### config.mk
export PLATFORM = ihp-sg13g2
export DESIGN_NAME = shift_ser_ctrl
export DESIGN_NICKNAME = d
export VERILOG_FILES = /design/src/rtl/shift_ser_ctrl_pkg.sv /design/src/rtl/shift_reg.sv /design/src/rtl/shift_ser_ctrl.sv
export SDC_FILE = /design/constraint.sdc
export NUM_CORES = 1
export LEC_CHECK = 0
export BUFFER_PORTS_ARGS = -buffer_cell sg13g2_buf_4
export CORE_AREA = 18 18 81 84
export DETAILED_ROUTE_END_ITERATION = 10
export DIE_AREA = 0 0 99 102
export GPL_TIMING_DRIVEN = 0
export PLACE_DENSITY = 0.59
export RECOVER_POWER = 25
export SYNTH_ARGS = -nofsm -noshare
export SYNTH_HDL_FRONTEND = slang
export SYNTH_SLANG_ARGS = --single-unit
### constraint.sdc
create_clock -name clk -period 2.2 [get_ports clk]
set_clock_uncertainty 0.05 [all_clocks]
set_input_delay 0 -clock clk [delete_from_list [all_inputs] [get_ports clk]]
set_output_delay 0 -clock clk [all_outputs]
set_load 0.01 [all_outputs]
### src/rtl/shift_ser_ctrl_pkg.sv
// Shared encodings for the shift_ser_ctrl serializer/deserializer slice:
// shift-register command codes and controller state codes.
package shift_ser_ctrl_pkg;

  // Shift-register command (S) encodings
  localparam logic [1:0] S_NO_CHANGE     = 2'b00;
  localparam logic [1:0] S_SHIFT_RIGHT   = 2'b01;
  localparam logic [1:0] S_SHIFT_LEFT    = 2'b10;
  localparam logic [1:0] S_PARALLEL_LOAD = 2'b11;

  // Controller state codes
  localparam logic [1:0] ST_IDLE  = 2'b00;
  localparam logic [1:0] ST_SHIFT = 2'b01;
  localparam logic [1:0] ST_DONE  = 2'b10;

  // Shift command for the configured bit order: LSB first shifts right,
  // MSB first shifts left.
  function automatic logic [1:0] shift_cmd(input logic dir);
    return dir ? S_SHIFT_LEFT : S_SHIFT_RIGHT;
  endfunction

endpackage

### src/rtl/shift_reg.sv
// Universal shift register: hold, shift right, shift left or parallel load.
// Shift right inserts si at the MSB; shift left inserts si at the LSB.
module shift_reg
  import shift_ser_ctrl_pkg::*;
#(
  parameter int SIZE = 8
) (
  input  logic            clk,
  input  logic            rstn,
  input  logic [1:0]      s,
  input  logic            si,
  input  logic [SIZE-1:0] pi,
  output logic [SIZE-1:0] q
);

  // Register update selected by the S command
  always_ff @(posedge clk or negedge rstn) begin
    if (!rstn) begin
      q <= '0;
    end else begin
      case (s)
        S_SHIFT_RIGHT:   q <= {si, q[SIZE-1:1]};
        S_SHIFT_LEFT:    q <= {q[SIZE-2:0], si};
        S_PARALLEL_LOAD: q <= pi;
        default:         q <= q;
      endcase
    end
  end

endmodule

### src/rtl/shift_ser_ctrl.sv
// Sequencer driving one shift_reg as a serializer (TX) or deserializer (RX).
// A job runs IDLE -> SHIFT (SIZE cycles) -> DONE -> IDLE; abort returns to
// IDLE with the register frozen and without a completion pulse.
module shift_ser_ctrl
  import shift_ser_ctrl_pkg::*;
#(
  parameter int SIZE = 8,
  parameter bit DIR  = 1'b0
) (
  input  logic            clk,
  input  logic            rstn,
  input  logic            start,
  input  logic            mode,
  input  logic            abort,
  input  logic [SIZE-1:0] din,
  input  logic            sdi,
  output logic            ready,
  output logic            sdo,
  output logic            sdo_vld,
  output logic [SIZE-1:0] dout,
  output logic            done,
  output logic            dout_vld
);

  localparam int            CW       = $clog2(SIZE);
  localparam logic [CW-1:0] CNT_LAST = CW'(SIZE - 1);

  logic [1:0]      state;
  logic [1:0]      state_nxt;
  logic [CW-1:0]   cnt;
  logic            mode_q;
  logic            accept;
  logic [1:0]      sr_s;
  logic            sr_si;
  logic [SIZE-1:0] q;

  // abort outranks start, so a cancelled cycle never accepts a job
  assign accept = (state == ST_IDLE) && start && !abort;

  // Next-state logic
  always_comb begin
    state_nxt = state;
    case (state)
      ST_IDLE:  if (accept) state_nxt = ST_SHIFT;
      ST_SHIFT: begin
        if (abort)                 state_nxt = ST_IDLE;
        else if (cnt == CNT_LAST)  state_nxt = ST_DONE;
      end
      ST_DONE:  state_nxt = ST_IDLE;
      default:  state_nxt = ST_IDLE;
    endcase
  end

  // State, bit counter and mode latch; counter restarts whenever SHIFT is left
  always_ff @(posedge clk or negedge rstn) begin
    if (!rstn) begin
      state  <= ST_IDLE;
      cnt    <= '0;
      mode_q <= 1'b0;
    end else begin
      state <= state_nxt;
      if ((state == ST_SHIFT) && (state_nxt == ST_SHIFT)) cnt <= cnt + 1'b1;
      else                                                cnt <= '0;
      if (accept) mode_q <= mode;
    end
  end

  // Shift-register command decode; TX loads din in the accepting cycle
  always_comb begin
    sr_s  = S_NO_CHANGE;
    sr_si = 1'b0;
    case (state)
      ST_IDLE:  if (accept && !mode) sr_s = S_PARALLEL_LOAD;
      ST_SHIFT: begin
        if (!abort) sr_s = shift_cmd(DIR);
        sr_si = mode_q ? sdi : 1'b0;
      end
      default:  sr_s = S_NO_CHANGE;
    endcase
  end

  shift_reg #(.SIZE(SIZE)) u_sreg (
    .clk  (clk),
    .rstn (rstn),
    .s    (sr_s),
    .si   (sr_si),
    .pi   (din),
    .q    (q)
  );

  assign ready    = (state == ST_IDLE);
  assign sdo_vld  = (state == ST_SHIFT) && !mode_q;
  assign sdo      = sdo_vld & (DIR ? q[SIZE-1] : q[0]);
  assign done     = (state == ST_DONE) && !abort;
  assign dout_vld = done && mode_q;
  assign dout     = q;

endmodule

==> results.toml, run 1 <==
[logic_synthesis]
synth_most_common_cell = "mux2_1"
ys_seq_elements = 14
synth.distinct_cells = 16
synthTopCellsByCount = "mux2_1 (15), dfrbpq_1 (14), nor3_1 (5)"
synth_cells = 56
synth_seq_area_share = 0.555
yosysTopAreaCellShare = 0.555
synth_top_area_cell = "dfrbpq_1"
syn-cell-area_sq_mm = 0.00124
synth_flop_cell = "dfrbpq_1"
ys_warn_count = 1
synth_area_leaders = "dfrbpq_1 (56%), mux2_1 (22%), nor3_1 (3.7%)"
synthesis.nets = 70
syn_area_per_cell_sq_um = 22.1

[timing]
hold_viol_final = 0
fanout_violations = 0
period_share = 0.582
finalSetupViolCount = 0
fin_crit_ps = 1280
slew_viol_final = 0
slew_headroom = 0.910
tns_ps = 0
whs_ps = 38.0
fmax_mhz = 781
worst_pin_slew_ps = 227
rsz0062_at_grt = "no"

[drt]
drc = 0
wl_per_cell_um = 25.9
drt.antenna.violating_nets = 0
drt_iter0_markers = 33
drt_first_pass_iters = 2
routed_via_density = 5.37
wl_um = 2570
route.vias.total = 532

[worst_setup_path]
crit_required_ps = 2210
start_kind = "flip-flop"
r2r_cells = 5
crit_slowest_cell = "dfrbpq_1"
cp_common_cell = "mux2_1"
path_class = "flip-flop to flip-flop"
worstSetupStartpoint = "state[1]"
crit_end = "u_sreg.q[4]"
crit_chain = "nand2b_2, nor2_2, buf_1, mux2_1, mux2_1"
worstPathArrival_ps = 1290
max_stage_delay_ps = 250
crit_fanout = 8
reg2reg_to = "u_sreg.q[4]"
endpoint_kind = "flip-flop"
r2r_start = "state[1]"
r2r_slack_ps = 920

[cts]
cts-root-buf = "buf_2"
tritoncts_num_sinks = 14
clk_pin_slew_worst_paths_ps = 90
htreeDepth = 1
post-cts-setup-buffers = 0
cts_tree = "built"
cts_buffers = 3
insertion_delay_ps = 180
cts_buffer_depth = 2

[hold_path]
hold_path.class = "input pin to flip-flop"

[pwr]
p_total_uw = 700
ir_drop_mv = 1.76
power_density_mw_per_mm2 = 382
p_leak_nw = 151

[grt]
track_usage = 0.0382
overflow = 0
grt_pass1_vias = 586
antenna_found_initial = 0
grt_max_degree = 9
grt_pass1_wl_um = 4100

[finish]
n_fill_cell = 235
antenna_cells = 0
finalNetCount = 115
drive_gt1_frac = 0.323
area_delta_synth_final_pct = 48.3
multi_input_area_sq_um = 544
final_area_sq_mm = 0.00183
register_area_sq_um = 686

[floorplanning]
core_sq_mm = 0.00401
taps = 0
pin_count = 27
fp-row-count = 17
initial_core_util = 0.308
die_y_um = 102
die_w_um = 99
dieArea_sq_mm = 0.0101

[placed_design]
post_dp_cell_area_sq_mm = 0.00164
place.gp.congestion = 0.520
dp.final_hpwl_um = 1970
portBuffers = 26

[run_status]
status = "completed"

[run]
maxCapViolCount = 0
==> stage by stage <==
step,setup WS [ps],cells,utilization
floorplan,1190,56,-
global placement,1020,82,0.402
detailed placement,940,86,0.410
CTS,905,99,0.457
global route,808,99,0.457
finish,920,99,0.457
==> power breakdown <==
part,internal (mW),switching [mW]
combinational,0.122,0.0541
clock,0.0275,0.0491
sequential,0.415,0.0319
==> critical path: cells and delay by family (launching register included) <==
kind,cells,cell delay [ps]
flops,1,250
simple gates,2,310
buf+inv,1,230
mux,2,320
==> sequential cells by signal (all words and copies together) (netlist names) <==
| name | flops |
|---|---|
| mode_q | 1 |
| u_sreg.q | 8 |
| cnt | 3 |
| state | 2 |
==> final cells by class <==
cell class | count | area share
inverter | 1 | 0.00297
clock buffer | 3 | 0.0149
multi-input combinational | 41 | 0.297
timing repair buffer | 40 | 0.311
sequential | 14 | 0.374
==> logic make-up (layout without fill, tap and decap cells) <==
logic type	after synthesis	count (layout)	synth area share
XOR/XNOR	2	2	0.0235
AND/OR/NAND/NOR	20	20	0.166
buffers and inverters	1	44	0.00441
flip-flops	14	14	0.555
multiplexers	15	15	0.220
AO/OA/AOI/OAI	4	4	0.0308
==> worst min-delay path by stage <==
stage,from,end,cells past startpoint
after detailed placement,abort,cnt[1],2
after floorplan,abort,done,1
after global routing,din[7],u_sreg.q[7],3
after CTS,din[7],u_sreg.q[7],3
after global placement,abort,cnt[1],2
final,din[7],u_sreg.q[7],3
==> routing by layer <==
metal / GRT usage / up-vias / part of all wire / routed length, um
Metal4: 0 / 0 / 0.012 / 31
Metal2: 0.0936 / 230 / 0.52 / 1330
Metal3: 0.0621 / 4 / 0.47 / 1210
Metal5: 0 / - / 0 / 0
Metal1: - / 298 / - / -
==> cell usage in the layout (no fill, tap or decap), types with 3 or more instances in the layout <==
master	count
buf_4	25
dfrbpq_1	14
dlygate4sd3_1	10
and2_1	3
nor3_1	5
buf_1	4
nor2_1	3
o21ai_1	3
buf_2	3
mux2_1	15
==> repair_timing <==
action,4_1_cts,5_1_grt
hold buffers,10,0
hold endpoints to repair,11,0
gates resized for setup,0,0
Note: power is estimated with default switching activity, not from simulation.
==> run 2, diff against run 1 <==
PLACE_DENSITY = 0.61   (was 0.59)
clock period = 1.1 ns   (was 2.2 ns; I/O delays follow)
==> run 2 against run 1 <==
Against the previous run:
- cell area rose by 2.2%
- cell count rose by 1.0%
- critical path depth rose by 1
- non-clock buffer count rose by 1
- die area did not move
- via count rose by 0.56%
- count of clock-buffer cells in the layout did not move
- routed wire length fell by 2.8%
- global-route usage barely moved
- worst hold slack improved by 11 ps
- worst setup slack got worse by 870 ps
- sequential power rose by 100%
- critical endpoint is now u_sreg.q[1]
- largest power group unchanged
==> results.toml, run 2 (same netlist as run 1, synthesis figures left out) <==
[worst_setup_path]
path_class = "input pin to flip-flop"
crit_slowest_cell = "dlygate4sd3_1"
crit_required_ps = 1110
start_kind = "input pin"
crit_fanout = 8
endpoint_kind = "flip-flop"
cp.depth = 6
max_stage_delay_ps = 360
worstPathBufferInverterCount = 3
worstPathArrival_ps = 1060
r2r_cells = 5
crit_chain = "dlygate4sd3_1, buf_4, nand2b_2, nor4_2, buf_8, mux2_1"
crit_family = "buffers and inverters"

[timing]
hold_viol_final = 0
period_share = 0.956
slew_headroom = 0.913
whs_ps = 48.8
fmax_mhz = 951
slew_viol_final = 0
fanout_violations = 0
finalSetupViolCount = 0
rsz0062_at_grt = "no"
fin_crit_ps = 1050
tns_ps = 0
setup_ws_ps = 48.8
worst_pin_slew_ps = 219

[run_status]
status = "completed"

[drt]
drt.antenna.violating_nets = 0
wl_um = 2500
drc = 0
drt_iter0_markers = 6
drt_first_pass_iters = 4
wl_per_cell_um = 25.0
route.vias.total = 535
routed_via_density = 5.35

[run]
maxCapViolCount = 0

[floorplanning]
die_y_um = 102
core_sq_mm = 0.00401
taps = 0
pin_count = 27
dieArea_sq_mm = 0.0101
die_w_um = 99
fp-row-count = 17
initial_core_util = 0.308

[cts]
insertion_delay_ps = 170
tritoncts_num_sinks = 14
clk_pin_slew_worst_paths_ps = 70
cts-root-buf = "buf_2"
cts_buffers = 3
htreeDepth = 1
cts_buffer_depth = 2
cts_tree = "built"

[finish]
largest_register = "u_sreg.q"
final_area_sq_mm = 0.00187
area_delta_synth_final_pct = 51.5
drive_gt1_frac = 0.380
final_core_util = 0.467
largest_register_ffs = 8
layout_common_cells = "buf_4 (26), mux2_1 (15), dfrbpq_1 (11)"
reg_top3 = "u_sreg.q (8), cnt (3), state (2)"
layout_commonest_cell = "buf_4"
instances_no_fill = 100
finalNetCount = 116
antenna_cells = 0

[grt]
antenna_found_initial = 0
overflow = 0
grt_pass1_wl_um = 4090
grt_pass1_vias = 640
track_usage = 0.0380
grt_max_degree = 9

[placed_design]
dp.final_hpwl_um = 1930
place_inst = 86
post_dp_cell_area_sq_mm = 0.00164
place.gp.congestion = 0.510
portBuffers = 26
pre_cts_slack_ps = -125

[hold_path]
holdPathStages = 3
hold_path.class = "input pin to flip-flop"

[pwr]
p_total_mw = 1.41
power_density_mw_per_mm2 = 752
ir_drop_mv = 5.54
p_leak_nw = 150
[run 2: worst paths after layout]
path | start | endpoint | slack, ps
max in group asynchronous | rstn | cnt[1] | 650
setup / recovery | abort | u_sreg.q[1] | 50
hold reg to reg | cnt[0] | cnt[0] | 250
min in group asynchronous | rstn | state[0] | 280
hold / removal | din[7] | u_sreg.q[7] | 50
setup reg to reg | state[1] | u_sreg.q[1] | 60
[run 2: layer usage]
| metal | share of wire | track usage | wire length, um | vias to the layer above |
|---|---|---|---|---|
| Metal5 | 0 | 0 | 0 | - |
| Metal4 | 0.00080 | 0 | 2 | 0 |
| Metal3 | 0.44 | 0.0621 | 1100 | 2 |
| Metal2 | 0.56 | 0.0926 | 1390 | 232 |
| Metal1 | - | - | - | 301 |
[run 2: worst register-to-register path, stage by stage (launching register included)]
cell,delay (ps)
dfrbpq_2,230
nand2b_2,120
nor2_2,90
buf_4,150
mux2_1,170
mux2_1,110
[run 2: power breakdown]
part	switching, mW	internal (mW)
Combinational	0.114	0.249
Clock	0.0934	0.0549
Sequential	0.0630	0.833
Total	0.270	1.14
[run 2: repair_timing]
action | 4_1_cts | 5_1_grt
gates cloned | 0 | 0
gates resized for setup | 3 | 6
hold buffers | 10 | 0
endpoints found under the hold margin | 11 | 0
setup buffers | 1 | 0
endpoints found under the setup margin | 8 | 9
[run 2: cell type report]
cell class | count | area [sq um]
inverters | 1 | 5.44
repair buffers | 41 | 601
clock buffers | 3 | 27.2
fillers | 232 | 2140
flip-flops and latches | 14 | 691
multi-input cells | 41 | 548
==> run 3, diff against run 2 <==
ABC_AREA = 1   (was not set)
PLACE_DENSITY = 0.64   (was 0.61)
==> run 3 against run 2 <==
Against the previous run:
- non-clock buffer count decreased by 1
- die area stayed put
- combinational power fell by 18%
- highest routed layer unchanged
- worst setup slack better by 48 ps
- synthesized area up 7.5%
- synthesized cell count increased by 63%
- cell count rose by 30%
- utilization shrank 0.27 points
==> results.toml, run 3 <==
[logic_synthesis]
synth_most_common_cell = "nand2_1"
synthesis.nets = 105
yosysTopAreaCellShare = 0.516
synth.distinct_cells = 17
synthTopCellsByCount = "nand2_1 (21), dfrbpq_1 (14), inv_1 (12), nand3_1 (12), o21ai_1 (6)"
synth_flop_cell = "dfrbpq_1"
synth_cells = 91
ys_seq_elements = 14
synth_area_leaders = "dfrbpq_1 (52%), nand2_1 (11%), nand3_1 (8.2%)"
syn-cell-area_sq_mm = 0.00133
synth_seq_area_share = 0.516
ys_warn_count = 1
synth_top_area_cell = "dfrbpq_1"
syn_area_per_cell_sq_um = 14.6

[drt]
drt.antenna.violating_nets = 0
routed_via_density = 5.23
drc = 0
route.vias.total = 680
drt_first_pass_iters = 4
wl_um = 2680
drt_iter0_markers = 38
wl_per_cell_um = 20.6

[cts]
insertion_delay_ps = 170
htreeDepth = 1
cts_tree = "built"
clk_pin_slew_worst_paths_ps = 80
tritoncts_num_sinks = 14
post-cts-setup-buffers = 0
cts_buffer_depth = 2
cts-root-buf = "buf_2"
cts_buffers = 3

[timing]
period_share = 0.912
slew_viol_final = 0
slew_headroom = 0.911
finalSetupViolCount = 0
fin_crit_ps = 1000
hold_viol_final = 0
rsz0062_at_grt = "no"
worst_pin_slew_ps = 224
fmax_mhz = 997
fanout_violations = 0
whs_ps = 6.11

[floorplanning]
pin_count = 27
fp-row-count = 17
dieArea_sq_mm = 0.0101
core_sq_mm = 0.00401
die_y_um = 102
die_w_um = 99
initial_core_util = 0.331
taps = 0

[worst_setup_path]
path_class = "flip-flop to flip-flop"
max_stage_delay_ps = 230
r2r_start = "state[0]"
cp_common_cell = "nand2_1"
crit_chain = "nor2_2, nand3_1, buf_4, buf_8, buf_2, o21ai_1, nand2_1, nand2_1"
r2r_cells = 8
r2r_slack_ps = 100
crit_fanout = 8
worstPathArrival_ps = 1020
endpoint_kind = "flip-flop"
crit_slowest_cell = "dfrbpq_1"
start_kind = "flip-flop"
reg2reg_to = "u_sreg.q[4]"
crit_required_ps = 1120

[finish]
reg_top3 = "u_sreg.q (8), cnt (3), state (2)"
largest_register = "u_sreg.q"
antenna_cells = 0
layout_commonest_cell = "buf_4"
largest_register_ffs = 8
drive_gt1_frac = 0.315
n_fill_cell = 249
layout_common_cells = "buf_4 (29), nand2_1 (21), dfrbpq_1 (13)"
area_delta_synth_final_pct = 40.2
finalNetCount = 146

[grt]
grt_max_degree = 9
grt_pass1_vias = 754
grt_pass1_wl_um = 4510
antenna_found_initial = 0
overflow = 0
track_usage = 0.0405

[hold_path]
hold_end = "u_sreg.q[4]"
holdPathStages = 4
hold_path.class = "input pin to flip-flop"
min-delay-start = "din[4]"

[run_status]
status = "completed"

[placed_design]
place.gp.congestion = 0.518
portBuffers = 26
dp.final_hpwl_um = 2150

[pwr]
power_density_mw_per_mm2 = 702
p_total_mw = 1.31
ir_drop_mv = 8.19
p_leak_nw = 146

[run]
maxCapViolCount = 0
==> run 3: timing repair <==
item / in CTS / in global routing
resized for setup: 2 / 5
hold endpoints to repair: 4 / 0
endpoints found under the setup margin: 8 / 5
hold buffers: 4 / 0
==> run 3: layout make-up <==
class	instances	area, sq um	area share
clock buffers	3	27.2	0.0146
repair buffers	36	504	0.271
flip-flops and latches	14	688	0.369
inverters	14	83.5	0.0448
plain buffers	4	61.7	0.0331
multi-input cells	59	497	0.267
==> run 3: kinds of logic (layout without fill, tap and decap cells) <==
logic type             after synthesis  after routing  share of synthesized area
AOI/OAI and AO/OA                    8              8                     0.0546
buffers and inverters               18             57                      0.109
DFF                                 14             14                      0.516
and+or+nand+nor                     51             51                      0.320
==> run 3: through the flow <==
stage / TNS (ps) / worst slack (ps) / area (sq um) / utilization / std cells
final: 0 / 97.0 / 1860 / 0.464 / 130
after floorplan: 0 / 293 / 1330 / - / 91
after CTS: 0 / 29.6 / 1850 / 0.460 / 130
after detailed placement: -425 / -91.7 / 1750 / 0.436 / 123
after global placement: 0 / 218 / 1710 / 0.425 / 117
after global routing: 0 / 2.30 / 1860 / 0.464 / 130
==> run 3: worst max-delay path by stage <==
stage	startpoint	end	slack, ps	cells after the start
3_5_place_dp	state[1]	u_sreg.q[4]	-90	8
2_1_floorplan	state[0]	u_sreg.q[4]	290	7
4_1_cts	state[1]	u_sreg.q[2]	30	8
6_report	state[0]	u_sreg.q[4]	100	8
3_3_place_gp	state[1]	u_sreg.q[2]	220	6
5_1_grt	state[0]	u_sreg.q[4]	2	8
==> run 3: per-layer routing <==
metal / up-vias / wire, um / track usage
Metal1: 376 / - / -
Metal2: 300 / 1340 / 0.0912
Metal3: 4 / 1330 / 0.0721
Metal4: 0 / 9 / 0
Metal5: - / 0 / 0
==> run 3: worst max-delay path, delay by kind of cell, from the launching register on <==
family | cells | cell delay (ps)
compound gates | 1 | 50
buf+inv | 3 | 310
flops | 1 | 230
simple gates | 4 | 260
==> run 3: where the power goes <==
group          switching (mW)  internal (mW)  total [mW]
sequential             0.0497          0.810       0.859
clock                  0.0951         0.0549       0.150
combinational           0.120          0.178       0.298
